[src/rtl/lfsr_pkg.sv]
// Shared LFSR types and the single-step reference function used by the core and
// by benches.
package lfsr_pkg;

  typedef enum logic {
    LFSR_FIB = 1'b0,
    LFSR_GAL = 1'b1
  } lfsr_mode_e;

  localparam int unsigned LfsrMaxWidth = 64;

  // One shift of a width-bit LFSR held in the low bits of a 64-bit word.
  function automatic logic [63:0] lfsr_step(input logic [63:0]   state,
                                            input logic [63:0]   taps,
                                            input lfsr_mode_e    mode,
                                            input int unsigned   width);
    logic [63:0] mask;
    logic [63:0] s;
    logic [63:0] t;
    logic        msb;
    mask = (64'd1 << width) - 64'd1;
    s    = state & mask;
    t    = taps & mask;
    msb  = |(s & (64'd1 << (width - 1)));
    if (mode == LFSR_FIB) begin
      lfsr_step = {s[62:0], ^(s & t)} & mask;
    end else begin
      lfsr_step = ({s[62:0], 1'b0} ^ (msb ? t : 64'd0)) & mask;
    end
  endfunction

endpackage

[src/rtl/lfsr_gen_if.sv]
// Stream, reseed and status signals of the LFSR generator.
interface lfsr_gen_if #(
  parameter int unsigned WIDTH = 4,
  parameter int unsigned CNT_W = 16
) ();

  logic             load_i;
  logic [WIDTH-1:0] seed_i;
  logic             out_valid_o;
  logic             out_ready_i;
  logic [WIDTH-1:0] data_o;
  logic             wrap_o;
  logic [CNT_W-1:0] period_o;
  logic             zero_seed_o;

  modport master (
    input  load_i, seed_i, out_ready_i,
    output out_valid_o, data_o, wrap_o, period_o, zero_seed_o
  );

  modport slave (
    output load_i, seed_i, out_ready_i,
    input  out_valid_o, data_o, wrap_o, period_o, zero_seed_o
  );

endinterface

[src/rtl/lfsr_gen_core.sv]
// Combinational next state: STEP single LFSR shifts chained in one cycle.
module lfsr_gen_core
  import lfsr_pkg::*;
#(
  parameter int unsigned      WIDTH = 4,
  parameter logic [WIDTH-1:0] TAPS  = 4'hA,
  parameter lfsr_mode_e       MODE  = LFSR_FIB,
  parameter int unsigned      STEP  = 1
) (
  input  logic [WIDTH-1:0] cur,
  output logic [WIDTH-1:0] nxt
);

  always_comb begin
    nxt = cur;
    for (int unsigned i = 0; i < STEP; i++) begin
      nxt = WIDTH'(lfsr_step(64'(nxt), 64'(TAPS), MODE, WIDTH));
    end
  end

endmodule

[src/rtl/lfsr_gen.sv]
// LFSR pseudo-random stream source with runtime reseed, zero-seed guard and
// seed-to-seed period measurement.
module lfsr_gen
  import lfsr_pkg::*;
#(
  parameter int unsigned      WIDTH = 4,
  parameter logic [WIDTH-1:0] TAPS  = 4'hA,
  parameter logic [WIDTH-1:0] SEED  = 4'hE,
  parameter int unsigned      MODE  = 0,
  parameter int unsigned      STEP  = 1,
  parameter int unsigned      CNT_W = 16
) (
  input logic        clk,
  input logic        reset,
  lfsr_gen_if.master bus
);

  localparam lfsr_mode_e ModeSel = (MODE == 0) ? LFSR_FIB : LFSR_GAL;

  logic [WIDTH-1:0] state_q, state_d;
  logic [WIDTH-1:0] seed_q, seed_d;
  logic [WIDTH-1:0] step_nxt;
  logic [WIDTH-1:0] load_seed;
  logic [CNT_W-1:0] count_q, count_d;
  logic [CNT_W-1:0] period_q, period_d;
  logic             valid_q, valid_d;
  logic             wrap_q, wrap_d;
  logic             zero_q, zero_d;
  logic             xfer;
  logic             sat;

  lfsr_gen_core #(
    .WIDTH (WIDTH),
    .TAPS  (TAPS),
    .MODE  (ModeSel),
    .STEP  (STEP)
  ) u_core (
    .cur (state_q),
    .nxt (step_nxt)
  );

  always_comb begin
    xfer      = valid_q & bus.out_ready_i;
    sat       = &count_q;
    load_seed = (bus.seed_i == '0) ? SEED : bus.seed_i;
    state_d   = state_q;
    seed_d    = seed_q;
    count_d   = count_q;
    period_d  = period_q;
    valid_d   = 1'b1;
    wrap_d    = 1'b0;
    zero_d    = 1'b0;
    if (bus.load_i) begin
      state_d = load_seed;
      seed_d  = load_seed;
      count_d = '0;
      valid_d = 1'b0;
      zero_d  = (bus.seed_i == '0);
    end else if (xfer) begin
      state_d = step_nxt;
      // A saturated counter freezes period tracking until the next reseed.
      if (!sat) begin
        if (step_nxt == seed_q) begin
          wrap_d   = 1'b1;
          period_d = count_q + 1'b1;
          count_d  = '0;
        end else begin
          count_d = count_q + 1'b1;
        end
      end
    end
  end

  always_ff @(posedge clk) begin
    if (!reset) begin
      state_q  <= SEED;
      seed_q   <= SEED;
      count_q  <= '0;
      period_q <= '0;
      valid_q  <= 1'b0;
      wrap_q   <= 1'b0;
      zero_q   <= 1'b0;
    end else begin
      state_q  <= state_d;
      seed_q   <= seed_d;
      count_q  <= count_d;
      period_q <= period_d;
      valid_q  <= valid_d;
      wrap_q   <= wrap_d;
      zero_q   <= zero_d;
    end
  end

  assign bus.out_valid_o = valid_q;
  assign bus.data_o      = state_q;
  assign bus.wrap_o      = wrap_q;
  assign bus.period_o    = period_q;
  assign bus.zero_seed_o = zero_q;

  state_nonzero_a : assert property (@(posedge clk) disable iff (!reset) state_q != '0);

endmodule
[src/flat_wrapper.sv]
// flat-port wrapper written by rule: the top's interface ports become plain ports
module lfsr_gen_flat import lfsr_pkg::*;
#(
  parameter int unsigned      WIDTH = 4,
  parameter logic [WIDTH-1:0] TAPS  = 4'hA,
  parameter logic [WIDTH-1:0] SEED  = 4'hE,
  parameter int unsigned      MODE  = 0,
  parameter int unsigned      STEP  = 1,
  parameter int unsigned      CNT_W = 16
)
  (clk, reset, bus_load_i, bus_seed_i, bus_out_ready_i, bus_out_valid_o, bus_data_o, bus_wrap_o, bus_period_o, bus_zero_seed_o);
  lfsr_gen_if #(.WIDTH(WIDTH), .CNT_W(CNT_W)) bus_i ();
  input logic clk;
  input logic reset;
  input wire logic [$bits(bus_i.load_i)-1:0] bus_load_i;
  input wire logic [$bits(bus_i.seed_i)-1:0] bus_seed_i;
  input wire logic [$bits(bus_i.out_ready_i)-1:0] bus_out_ready_i;
  output wire logic [$bits(bus_i.out_valid_o)-1:0] bus_out_valid_o;
  output wire logic [$bits(bus_i.data_o)-1:0] bus_data_o;
  output wire logic [$bits(bus_i.wrap_o)-1:0] bus_wrap_o;
  output wire logic [$bits(bus_i.period_o)-1:0] bus_period_o;
  output wire logic [$bits(bus_i.zero_seed_o)-1:0] bus_zero_seed_o;
  assign bus_i.load_i = bus_load_i;
  assign bus_i.seed_i = bus_seed_i;
  assign bus_i.out_ready_i = bus_out_ready_i;
  assign bus_out_valid_o = bus_i.out_valid_o;
  assign bus_data_o = bus_i.data_o;
  assign bus_wrap_o = bus_i.wrap_o;
  assign bus_period_o = bus_i.period_o;
  assign bus_zero_seed_o = bus_i.zero_seed_o;
  lfsr_gen #(.WIDTH(WIDTH), .TAPS(TAPS), .SEED(SEED), .MODE(MODE), .STEP(STEP), .CNT_W(CNT_W)) u_core (.clk(clk), .reset(reset), .bus(bus_i));
endmodule
[config.mk]
export PLATFORM = asap7
export DESIGN_NAME = lfsr_gen_flat
export DESIGN_NICKNAME = d
export VERILOG_FILES = /design/src/rtl/lfsr_pkg.sv /design/src/rtl/lfsr_gen_if.sv /design/src/rtl/lfsr_gen_core.sv /design/src/rtl/lfsr_gen.sv /design/src/flat_wrapper.sv
export SDC_FILE = /design/constraint.sdc
export NUM_CORES = 1
export LEC_CHECK = 0
export ABC_CLOCK_PERIOD_IN_PS = 650
export BUFFER_PORTS_ARGS = -buffer_cell BUFx4_ASAP7_75t_R
export CAP_MARGIN = 15
export CORE_ASPECT_RATIO = 2
export CORE_MARGIN = 2.5
export CORE_UTILIZATION = 25
export CORNER = TC
export DETAILED_ROUTE_END_ITERATION = 6
export HOLD_SLACK_MARGIN = 6.0
export PLACE_DENSITY = 0.43
export SLEW_MARGIN = 20
export SYNTH_ARGS = -nofsm -noshare
export SYNTH_HDL_FRONTEND = slang
export SYNTH_SLANG_ARGS = --single-unit
[constraint.sdc]
# times in ps, capacitances in fF
create_clock -name clk -period 650 [get_ports clk]
set_clock_uncertainty 10 [all_clocks]
set_input_delay 32.5 -clock clk [delete_from_list [all_inputs] [get_ports clk]]
set_output_delay 32.5 -clock clk [all_outputs]
set_load 1 [all_outputs]
==> results.sh, run 1 <==
export IMPL_drv_cap=0
export IMPL_synthMostInstantiatedCell="DFFHQNx1"
export IMPL_antenna_cells=0
export IMPL_final_period_utilization_pct=57.3
export IMPL_end_kind="flop"
export IMPL_synth_flop_cell="DFFHQNx1"
export IMPL_leakage_nw=36.6
export IMPL_grt_max_degree=35
export IMPL_crit_chain="OR4x2 -> NOR2x2 -> NAND2x1 -> NAND2x1 -> OA211x2"
export IMPL_required_ps=686
export IMPL_cts_made_buffers=5
export IMPL_power_density_mw_per_mm2=3740
export IMPL_fp_dieW_um=13.0
export IMPL_ios=31
export IMPL_initial_core_util_pct=25.8
export IMPL_coreArea_um2=124
export IMPL_r2r_start="u_core.count_q[0]"
export IMPL_htree_levels=2
export IMPL_rows=58
export IMPL_placed_area_um2=37.5
export IMPL_cts_resized=0
export IMPL_min_to="u_core.bus.period_o[10]"
export IMPL_setup_ws_ps=277
export IMPL_cp_top_family="simple AND/OR/NAND/NOR gates"
export IMPL_yosysSeqAreaShare_pct=39.1
export IMPL_drc_errors=0
export IMPL_startpoint_type="flop"
export IMPL_rrSetupSlack_ps=277
export IMPL_wl_um=743
export IMPL_clk_pin_slew_worst_paths_ps=26
export IMPL_layout_drive_gt1_share_pct=33.7
export IMPL_dieArea_um2=274
export IMPL_postCtsSetupBuffers=0
export IMPL_synth_commonest_cells="DFFHQNx1, INVx1, AO21x1, AND2x2, AND3x1"
export IMPL_synth_area_um2=32.1
export IMPL_ctsLongestPathBuffers=2
export IMPL_synth_warning_count=1
export IMPL_num_vias=2291
export IMPL_drt_m2_wl_um=242
export IMPL_tightest_slew_ps=179
export IMPL_fin_setup_tns_ps=0
export IMPL_fin_crit_ps=373
export IMPL_max_stage_delay_ps=82
export IMPL_vias_per_cell=5.67
export IMPL_yosys_top_cells_area="DFFHQNx1, AO21x1, AND2x2, INVx1, AND4x1"
export IMPL_hold_violations=0
export IMPL_grt_total_usage_pct=3.33
export IMPL_portBuffers=30
export IMPL_yosys_area_top_type="DFFHQNx1"
export IMPL_grt_overflow_total=0
export IMPL_synth_avg_cell_area_um2=0.126
export IMPL_max_slew_margin_pct=44.0
export IMPL_cts_tree="built"
export IMPL_final_nets=295
export IMPL_fin_util_pct=31.4
export IMPL_finalPower_mw=0.146
export IMPL_status="completed"
export IMPL_crit_fanout=16
export IMPL_wl_m4_um=61
export IMPL_synth_top_area_share_pct=39.1
export IMPL_ctsRootBufferMaster="BUFx4"
export IMPL_drt_iter0_markers=47
export IMPL_drtAntennaViolNets=0
export IMPL_grt_pass1_vias=2152
export IMPL_die_h_um=21.0
export IMPL_worst_path_buf_inv=0
export IMPL_clkLatencyLatePin_ps=57
export IMPL_gp_congestion=0.519
export IMPL_rr_endpoint="u_core.bus.period_o[1]"
export IMPL_r2r_cells=5
export IMPL_grt_pass1_wl_um=1140
export IMPL_synthArstFlopShare_pct=0
export IMPL_wl_per_cell_um=1.84
export IMPL_cp_common_cell="NAND2x1"
export IMPL_dpl_worst_slack_ps=278
export IMPL_rsz0062_at_grt="no"
export IMPL_setup_viol=0
export IMPL_syn_inst=255
export IMPL_path_class="flop to flop"
export IMPL_holdCritPathClass="primary input to flop"
export IMPL_holdCritStartpoint="reset"
export IMPL_m3_length_um=413
export IMPL_synth_distinct_cells=32
export IMPL_fin_area_um2=39.0
export IMPL_cts_sinks=43
export IMPL_cp_arrival_ps=409
export IMPL_dp_hpwl_um=567
export IMPL_area_growth_syn_to_layout_pct=21.5
export IMPL_synth_nets=263
export IMPL_crit_path_top_delay_cell="DFFHQNx1"
export IMPL_drtPass1Iterations=3
export IMPL_ir_drop_mv=0.956
export IMPL_ys_ff_latch=43
export IMPL_slew_viol_final=0
export IMPL_max_freq_mhz=2680
export IMPL_min_path_cells=2
registers in the layout, indices dropped and copies added, names as in the netlist:
register and flops:
u_core.bus.out_valid_o 1, u_core.seed_q 4, u_core.bus.wrap_o 1, u_core.bus.data_o 4, u_core.count_q 16, u_core.bus.zero_seed_o 1
u_core.bus.period_o 16
cell usage in the layout (no fill, tap or decap), types with 2 or more instances in the layout:
cell type | synthesis | routed
AOI21x1 | 3 | 3
AND5x1 | 3 | 3
NOR2x1 | 8 | 8
AND3x1 | 16 | 16
BUFx2 | 11 | 8
OAI21x1 | 11 | 11
AO32x1 | 10 | 10
INVx1 | 38 | 38
AO21x1 | 23 | 23
AND2x2 | 19 | 19
AND4x1 | 14 | 14
BUFx4 | 0 | 35
OR3x1 | 6 | 6
OR5x1 | 2 | 2
AND4x2 | 2 | 2
XNOR2x2 | 6 | 6
OA211x2 | 6 | 6
OR4x1 | 3 | 3
NAND2x1 | 9 | 9
DFFHQNx1 | 43 | 43
OR2x2 | 3 | 3
OA21x2 | 3 | 3
XOR2x2 | 6 | 6
routing by layer:
metal | vias to the layer above | track usage (%) | share of wire, %
M7 | - | 0 | 0
M6 | 0 | 0 | 0
M5 | 0 | 1.26 | 3.4
M4 | 20 | 1.49 | 8.2
M3 | 91 | 7.57 | 56
M2 | 1231 | 5.70 | 33
M1 | 949 | - | -
power by group:
part / switching [mW] / internal [mW] / leakage (nW)
combinational: 0.00834 / 0.00669 / 26.0
sequential: 0.00127 / 0.0791 / 9.45
clock: 0.0268 / 0.0238 / 1.12
layout make-up:
| type | count | area, um2 |
|---|---|---|
| well taps | 116 | 3.38 |
| repair buffers | 38 | 3.65 |
| clock inverters | 1 | 0.0729 |
| fillers | 606 | 85.3 |
| inverters | 38 | 1.66 |
| flip-flops and latches | 43 | 12.5 |
| clock buffers | 7 | 0.831 |
| multi-input cells | 161 | 16.9 |
timing repair:
action,4_1_cts,5_1_grt
hold endpoints to repair,9,0
setup endpoints to repair,0,0
hold buffers,8,0
metrics by stage:
step / std cells / hold slack, ps
finish: 404 / 13.9
global route: 404 / 11.7
CTS: 404 / 12.3
detailed placement: 388 / 44.7
global placement: 388 / 44.2
floorplan: 255 / 26.1
worst max path at each step:
stage	from	to	slack, ps	cells after the start
2_1_floorplan	u_core.count_q[1]	u_core.count_q[15]	356	5
3_3_place_gp	u_core.count_q[0]	u_core.bus.period_o[1]	279	5
3_5_place_dp	u_core.count_q[0]	u_core.bus.period_o[1]	278	5
4_1_cts	u_core.count_q[0]	u_core.bus.period_o[1]	280	5
5_1_grt	u_core.count_q[0]	u_core.bus.period_o[1]	265	5
6_report	u_core.count_q[0]	u_core.bus.period_o[1]	277	5
kinds of logic (layout without fill, tap and decap cells):
| group | after synthesis | after routing | synth area share, % |
|---|---|---|---|
| AOI/OAI and AO/OA | 59 | 59 | 19.7 |
| buffers and inverters | 51 | 84 | 8.40 |
| DFF | 43 | 43 | 39.1 |
| and+or+nand+nor | 90 | 90 | 26.8 |
| xor gates and xnor gates | 12 | 12 | 5.99 |
(Power assumes the default switching activity.)
==> run 2: changes to the inputs <==
--- a/config.mk
+++ b/config.mk
@@ -5,7 +5,7 @@
 export SDC_FILE = /design/constraint.sdc
 export NUM_CORES = 1
 export LEC_CHECK = 0
-export ABC_CLOCK_PERIOD_IN_PS = 650
+export ABC_CLOCK_PERIOD_IN_PS = 350
 export BUFFER_PORTS_ARGS = -buffer_cell BUFx4_ASAP7_75t_R
 export CAP_MARGIN = 15
 export CORE_ASPECT_RATIO = 2
==> constraint.sdc (replaced) <==
# times in ps, capacitances in fF
create_clock -name clk -period 350 [get_ports clk]
set_clock_uncertainty 10 [all_clocks]
set_input_delay 17.5 -clock clk [delete_from_list [all_inputs] [get_ports clk]]
set_output_delay 17.5 -clock clk [all_outputs]
set_load 1 [all_outputs]
==> results.sh, run 2 (same netlist as run 1, synthesis figures left out) <==
export IMPL_p_int_mw=0.200
export IMPL_final_period_utilization_pct=89.9
export IMPL_placed_area_um2=38.3
export IMPL_final_cell_mix="DFFHQNx1, INVx1, BUFx4, AO21x1, AND2x2"
export IMPL_pwr_share_clk_pct=32.5
export IMPL_drtPass1Iterations=3
export IMPL_cts_tree="built"
export IMPL_regArea_um2=12.5
export IMPL_power_switching_mw=0.0661
export IMPL_critPathCapture="u_core.bus.period_o[1]"
export IMPL_worst_path_buf_inv=0
export IMPL_slew_viol_final=0
export IMPL_wl_per_cell_um=1.87
export IMPL_drc_errors=0
export IMPL_fp_dieW_um=13.0
export IMPL_m3_length_um=468
export IMPL_hold_violations=0
export IMPL_rr_endpoint="u_core.bus.period_o[1]"
export IMPL_multiInputGateArea_um2=16.9
export IMPL_worstSetupPathDepth=5
export IMPL_rrSetupSlack_ps=35
export IMPL_ctsLongestPathBuffers=2
export IMPL_coreArea_um2=124
export IMPL_wl_m4_um=54
export IMPL_dieArea_um2=274
export IMPL_tightest_slew_ps=106
export IMPL_fin_area_um2=40.2
export IMPL_fin_crit_ps=315
export IMPL_layout_drive_gt1_share_pct=37.2
export IMPL_startpoint_type="flop"
export IMPL_ir_drop_mv=1.89
export IMPL_cp_top_family="simple AND/OR/NAND/NOR gates"
export IMPL_holdCritPathClass="primary input to flop"
export IMPL_ios=31
export IMPL_die_h_um=21.0
export IMPL_setup_viol=0
export IMPL_vias_per_cell=5.52
export IMPL_p_sw_share_pct=24.8
export IMPL_grt_total_usage_pct=3.62
export IMPL_power_density_mw_per_mm2=6630
export IMPL_r2r_start="u_core.bus.data_o[1]"
export IMPL_grt_pass1_vias=2348
export IMPL_seq_power_share_pct=55.9
export IMPL_ctsRootBufferMaster="BUFx4"
export IMPL_max_freq_mhz=3180
export IMPL_grt_max_degree=35
export IMPL_num_vias=2317
export IMPL_leakage_nw=38.5
export IMPL_rsz0062_at_grt="no"
export IMPL_initial_core_util_pct=25.8
export IMPL_pwr_share_comb_pct=11.6
export IMPL_fin_setup_tns_ps=0
export IMPL_cts_sinks=43
export IMPL_startpoint="u_core.bus.data_o[1]"
export IMPL_path_class="flop to flop"
export IMPL_nFillCells=633
export IMPL_crit_chain="XOR2x2 -> XOR2x2 -> AND3x4 -> NAND2x1 -> OA211x2"
export IMPL_end_kind="flop"
export IMPL_cts_made_buffers=5
export IMPL_gp_congestion=0.533
export IMPL_clk_pin_slew_worst_paths_ps=25
export IMPL_postCtsSetupBuffers=0
export IMPL_drv_cap=0
export IMPL_max_stage_delay_ps=71
export IMPL_drt_iter0_markers=44
export IMPL_status="completed"
export IMPL_crit_fanout=17
export IMPL_area_growth_syn_to_layout_pct=25.3
export IMPL_wl_um=786
export IMPL_dp_hpwl_um=626
export IMPL_rows=58
export IMPL_crit_path_top_delay_cell="DFFHQNx1"
export IMPL_grt_overflow_total=0
export IMPL_portBuffers=30
export IMPL_drt_m2_wl_um=238
export IMPL_clkLatencyLatePin_ps=57
export IMPL_antenna_cells=0
export IMPL_cp_arrival_ps=351
export IMPL_max_slew_margin_pct=67.0
export IMPL_cp_common_cell="XOR2x2"
export IMPL_r2r_cells=5
export IMPL_layout_commonest_cell="DFFHQNx1"
export IMPL_required_ps=386
export IMPL_drtAntennaViolNets=0
export IMPL_final_nets=311
export IMPL_grt_pass1_wl_um=1230
export IMPL_htree_levels=2
==> run 2: area by class of cell <==
| type | count | area share [%] |
|---|---|---|
| Timing Repair Buffer | 54 | 12.3 |
| Sequential cell | 43 | 31.2 |
| Multi-Input combinational cell | 161 | 42.0 |
| Tap cell | 116 | 8.41 |
| Inverter | 38 | 4.13 |
| Clock buffer | 8 | 2.03 |
==> run 2: what timing repair did <==
item / in CTS / in global routing
hold buffers: 15 / 0
endpoints found under the hold margin: 11 / 0
gates resized for setup: 0 / 0
==> run 2: worst min-delay path by stage <==
stage | from | endpoint | slack, ps | cells after the start
floorplan | reset | u_core.bus.wrap_o | 11 | 1
global placement | bus_load_i | u_core.seed_q[1] | 42 | 2
detailed placement | bus_load_i | u_core.seed_q[1] | 42 | 2
CTS | bus_load_i | u_core.seed_q[2] | 6 | 4
global route | bus_load_i | u_core.seed_q[2] | 7 | 4
finish | bus_load_i | u_core.bus.data_o[2] | 7 | 4
==> run 2: metrics by stage <==
step	power, mW	util, %	instances	hold slack (ps)	setup slack [ps]
floorplan	0.175	-	255	11.1	56.3
global placement	0.184	30.8	397	41.5	42.3
detailed placement	0.184	30.8	397	41.7	36.7
CTS	0.269	32.3	420	6.22	36.4
global route	0.275	32.3	420	7.21	25.7
finish	0.266	32.3	420	7.30	35.4
==> run 2: power by group through the flow <==
stage	Sequential, mW	Clock (mW)	Combinational (mW)
2_1_floorplan	0.155	0	0.0204
3_3_place_gp	0.155	0	0.0284
3_5_place_dp	0.155	0	0.0284
4_1_cts	0.149	0.0889	0.0313
5_1_grt	0.149	0.0934	0.0327
6_report	0.149	0.0865	0.0309
==> run 2: metal layers <==
metal  vias to the layer above  global-route usage, %  share of wire (%)
M7                           -                      0                  0
M6                           0                      0                  0
M5                           0                   1.25                3.2
M4                          18                   1.49                6.9
M3                          86                   8.86                 60
M2                        1232                   5.70                 30
M1                         981                      -                  -
==> run 2: worst reg2reg max path, stage delays in order (launching register included) <==
cell      delay, ps
DFFHQNx1         71
XOR2x2           46
XOR2x2           34
AND3x4           41
NAND2x1          55
OA211x2          47
==> run 3: changes to the inputs <==
--- a/config.mk
+++ b/config.mk
@@ -18,4 +18,6 @@
 export SLEW_MARGIN = 20
 export SYNTH_ARGS = -nofsm -noshare
 export SYNTH_HDL_FRONTEND = slang
+export SYNTH_HIERARCHICAL = 1
+export SYNTH_MINIMUM_KEEP_SIZE = 0
 export SYNTH_SLANG_ARGS = --single-unit
==> results.sh, run 3 <==
export IMPL_r2r_cells=8
export IMPL_ctsRootBufferMaster="BUFx4"
export IMPL_holdCritPathClass="primary input to flop"
export IMPL_drtAntennaViolNets=0
export IMPL_clkLatencyLatePin_ps=58
export IMPL_area_growth_syn_to_layout_pct=25.0
export IMPL_synth_comb_area_leader="simple AND/OR/NAND/NOR gates"
export IMPL_fp_dieW_um=13.1
export IMPL_synth_distinct_cells=25
export IMPL_gp_congestion=0.498
export IMPL_status="completed"
export IMPL_max_freq_mhz=3000
export IMPL_yosysSeqAreaShare_pct=38.6
export IMPL_cp_arrival_ps=382
export IMPL_htree_levels=2
export IMPL_post_layout_nonfiller_instances=430
export IMPL_ir_drop_mv=2.14
export IMPL_synth_flop_cell="DFFHQNx1"
export IMPL_multiInputGateArea_um2=16.8
export IMPL_grt_pass1_wl_um=1190
export IMPL_layout_commonest_cell="DFFHQNx1"
export IMPL_setup_viol=0
export IMPL_final_cell_mix="DFFHQNx1, INVx1, BUFx4, AO21x1, AND3x1"
export IMPL_min_to="u_core/seed_q[0]"
export IMPL_wl_per_cell_um=1.79
export IMPL_synth_nets=275
export IMPL_tightest_slew_ps=81.4
export IMPL_num_vias=2345
export IMPL_synth_warning_count=34
export IMPL_nFillCells=656
export IMPL_grt_pass1_vias=2320
export IMPL_dieArea_um2=276
export IMPL_postCtsHoldBufs=8
export IMPL_hold_violations=0
export IMPL_synthSimpleGateAreaFrac_pct=26.5
export IMPL_fin_setup_tns_ps=0
export IMPL_synth_commonest_cells="DFFHQNx1, INVx1, AO21x1, AND3x1, NOR2x1"
export IMPL_path_class="flop to flop"
export IMPL_synth_area_um2=32.5
export IMPL_rrSetupSlack_ps=17
export IMPL_synthMostInstantiatedCell="DFFHQNx1"
export IMPL_m3_length_um=468
export IMPL_slew_viol_final=0
export IMPL_power_density_mw_per_mm2=6670
export IMPL_drc_errors=0
export IMPL_synthArstFlopShare_pct=0
export IMPL_rsz0062_at_grt="no"
export IMPL_crit_fanout=13
export IMPL_coreArea_um2=125
export IMPL_cts_tree="built"
export IMPL_ys_ff_latch=43
export IMPL_vias_per_cell=5.45
export IMPL_drtPass1Iterations=3
export IMPL_regArea_um2=12.5
export IMPL_synth_top_area_share_pct=38.6
export IMPL_synth_avg_cell_area_um2=0.122
export IMPL_wl_m4_um=21
export IMPL_wl_um=771
export IMPL_end_kind="flop"
export IMPL_yosys_top_cells_area="DFFHQNx1, AO21x1, AND3x1, INVx1, NOR2x1"
export IMPL_startpoint_type="flop"
export IMPL_fin_crit_ps=333
export IMPL_dp_cells=414
export IMPL_required_ps=398
export IMPL_postCtsSetupBuffers=0
export IMPL_synth_compound_area_share_pct=20.2
export IMPL_initial_core_util_pct=25.9
export IMPL_grt_overflow_total=0
export IMPL_drv_cap=0
export IMPL_final_nets=321
export IMPL_portBuffers=30
export IMPL_max_slew_margin_pct=74.5
export IMPL_yosys_area_top_type="DFFHQNx1"
export IMPL_dp_hpwl_um=600
export IMPL_grt_total_usage_pct=3.49
export IMPL_cts_sinks=43
export IMPL_drt_iter0_markers=39
export IMPL_drt_m2_wl_um=242
export IMPL_dpl_worst_slack_ps=19.7
export IMPL_layout_drive_gt1_share_pct=36.0
export IMPL_ios=31
export IMPL_finalPower_mw=0.271
export IMPL_antenna_cells=0
export IMPL_holdCritStartpoint="bus_load_i"
export IMPL_cts_resized=0
export IMPL_grt_max_degree=28
export IMPL_die_h_um=21.1
export IMPL_final_period_utilization_pct=95.2
export IMPL_r2r_start="u_core/bus.data_o[3]"
export IMPL_leakage_nw=40.0
export IMPL_rr_endpoint="u_core/count_q[14]"
export IMPL_min_path_cells=3
export IMPL_ctsLongestPathBuffers=2
export IMPL_cts_made_buffers=5
export IMPL_setup_ws_ps=16.8
export IMPL_rows=58
export IMPL_clk_pin_slew_worst_paths_ps=26
export IMPL_syn_inst=267
export IMPL_synthXorXnorAreaFrac_pct=4.98
export IMPL_synthAdderAreaFrac_pct=0
-- run 3: cells by family (layout without fill, tap and decap cells) --
kind of cell    Yosys count  count (layout)
simple gates             94              94
buf+inv                  56             103
flops                    43              43
compound gates           64              64
xor+xnor                 10              10
-- run 3: per-stage QoR --
stage	area (um2)	hold slack (ps)	util (%)
after global placement	39.1	43.4	31.2
final	40.6	9.60	32.4
after detailed placement	39.1	43.6	31.2
after CTS	40.6	8.65	32.4
after global routing	40.6	8.10	32.4
after floorplan	32.5	20.9	-
-- run 3: worst max path at each step --
stage	start	slack, ps	to	depth (start not counted)
floorplan	u_core/bus.data_o[1]	22	u_core/bus.period_o[9]	8
global placement	u_core/bus.data_o[3]	22	u_core/count_q[14]	8
detailed placement	u_core/bus.data_o[3]	20	u_core/count_q[14]	8
CTS	u_core/bus.data_o[3]	17	u_core/count_q[14]	8
global route	u_core/bus.data_o[3]	5	u_core/bus.period_o[15]	8
finish	u_core/bus.data_o[3]	17	u_core/count_q[14]	8
-- run 3: where the power goes --
group / internal (mW) / switching, mW / total [mW]
clock: 0.0443 / 0.0502 / 0.0945
sequential: 0.147 / 0.00130 / 0.148
combinational: 0.0135 / 0.0149 / 0.0284
-- run 3: area by class of cell --
class,instances,share of cell area (%)
multi-input combinational,168,41.3
clock inverter,1,0.180
sequential,43,30.9
timing repair buffer,56,13.0
inverter,39,4.20
tap,116,8.33
clock buffer,7,2.05
-- run 3: per-layer routing --
| metal | vias to the layer above | part of all wire (%) | GRT usage [%] |
|---|---|---|---|
| M1 | 978 | - | - |
| M2 | 1276 | 31 | 5.63 |
| M3 | 64 | 61 | 8.53 |
| M4 | 27 | 2.7 | 0.675 |
| M5 | 0 | 4.9 | 1.73 |
| M6 | 0 | 0 | 0 |
| M7 | - | 0 | 0 |
-- run 3: critical path, cell delays in order, from the launching register on --
cell,delay [ps]
DFFHQNx1,52
INVx1,21
XOR2x1,28
XNOR2x2,37
OR4x1,43
BUFx3,33
OA211x2,54
AO32x1,36
AND2x2,20
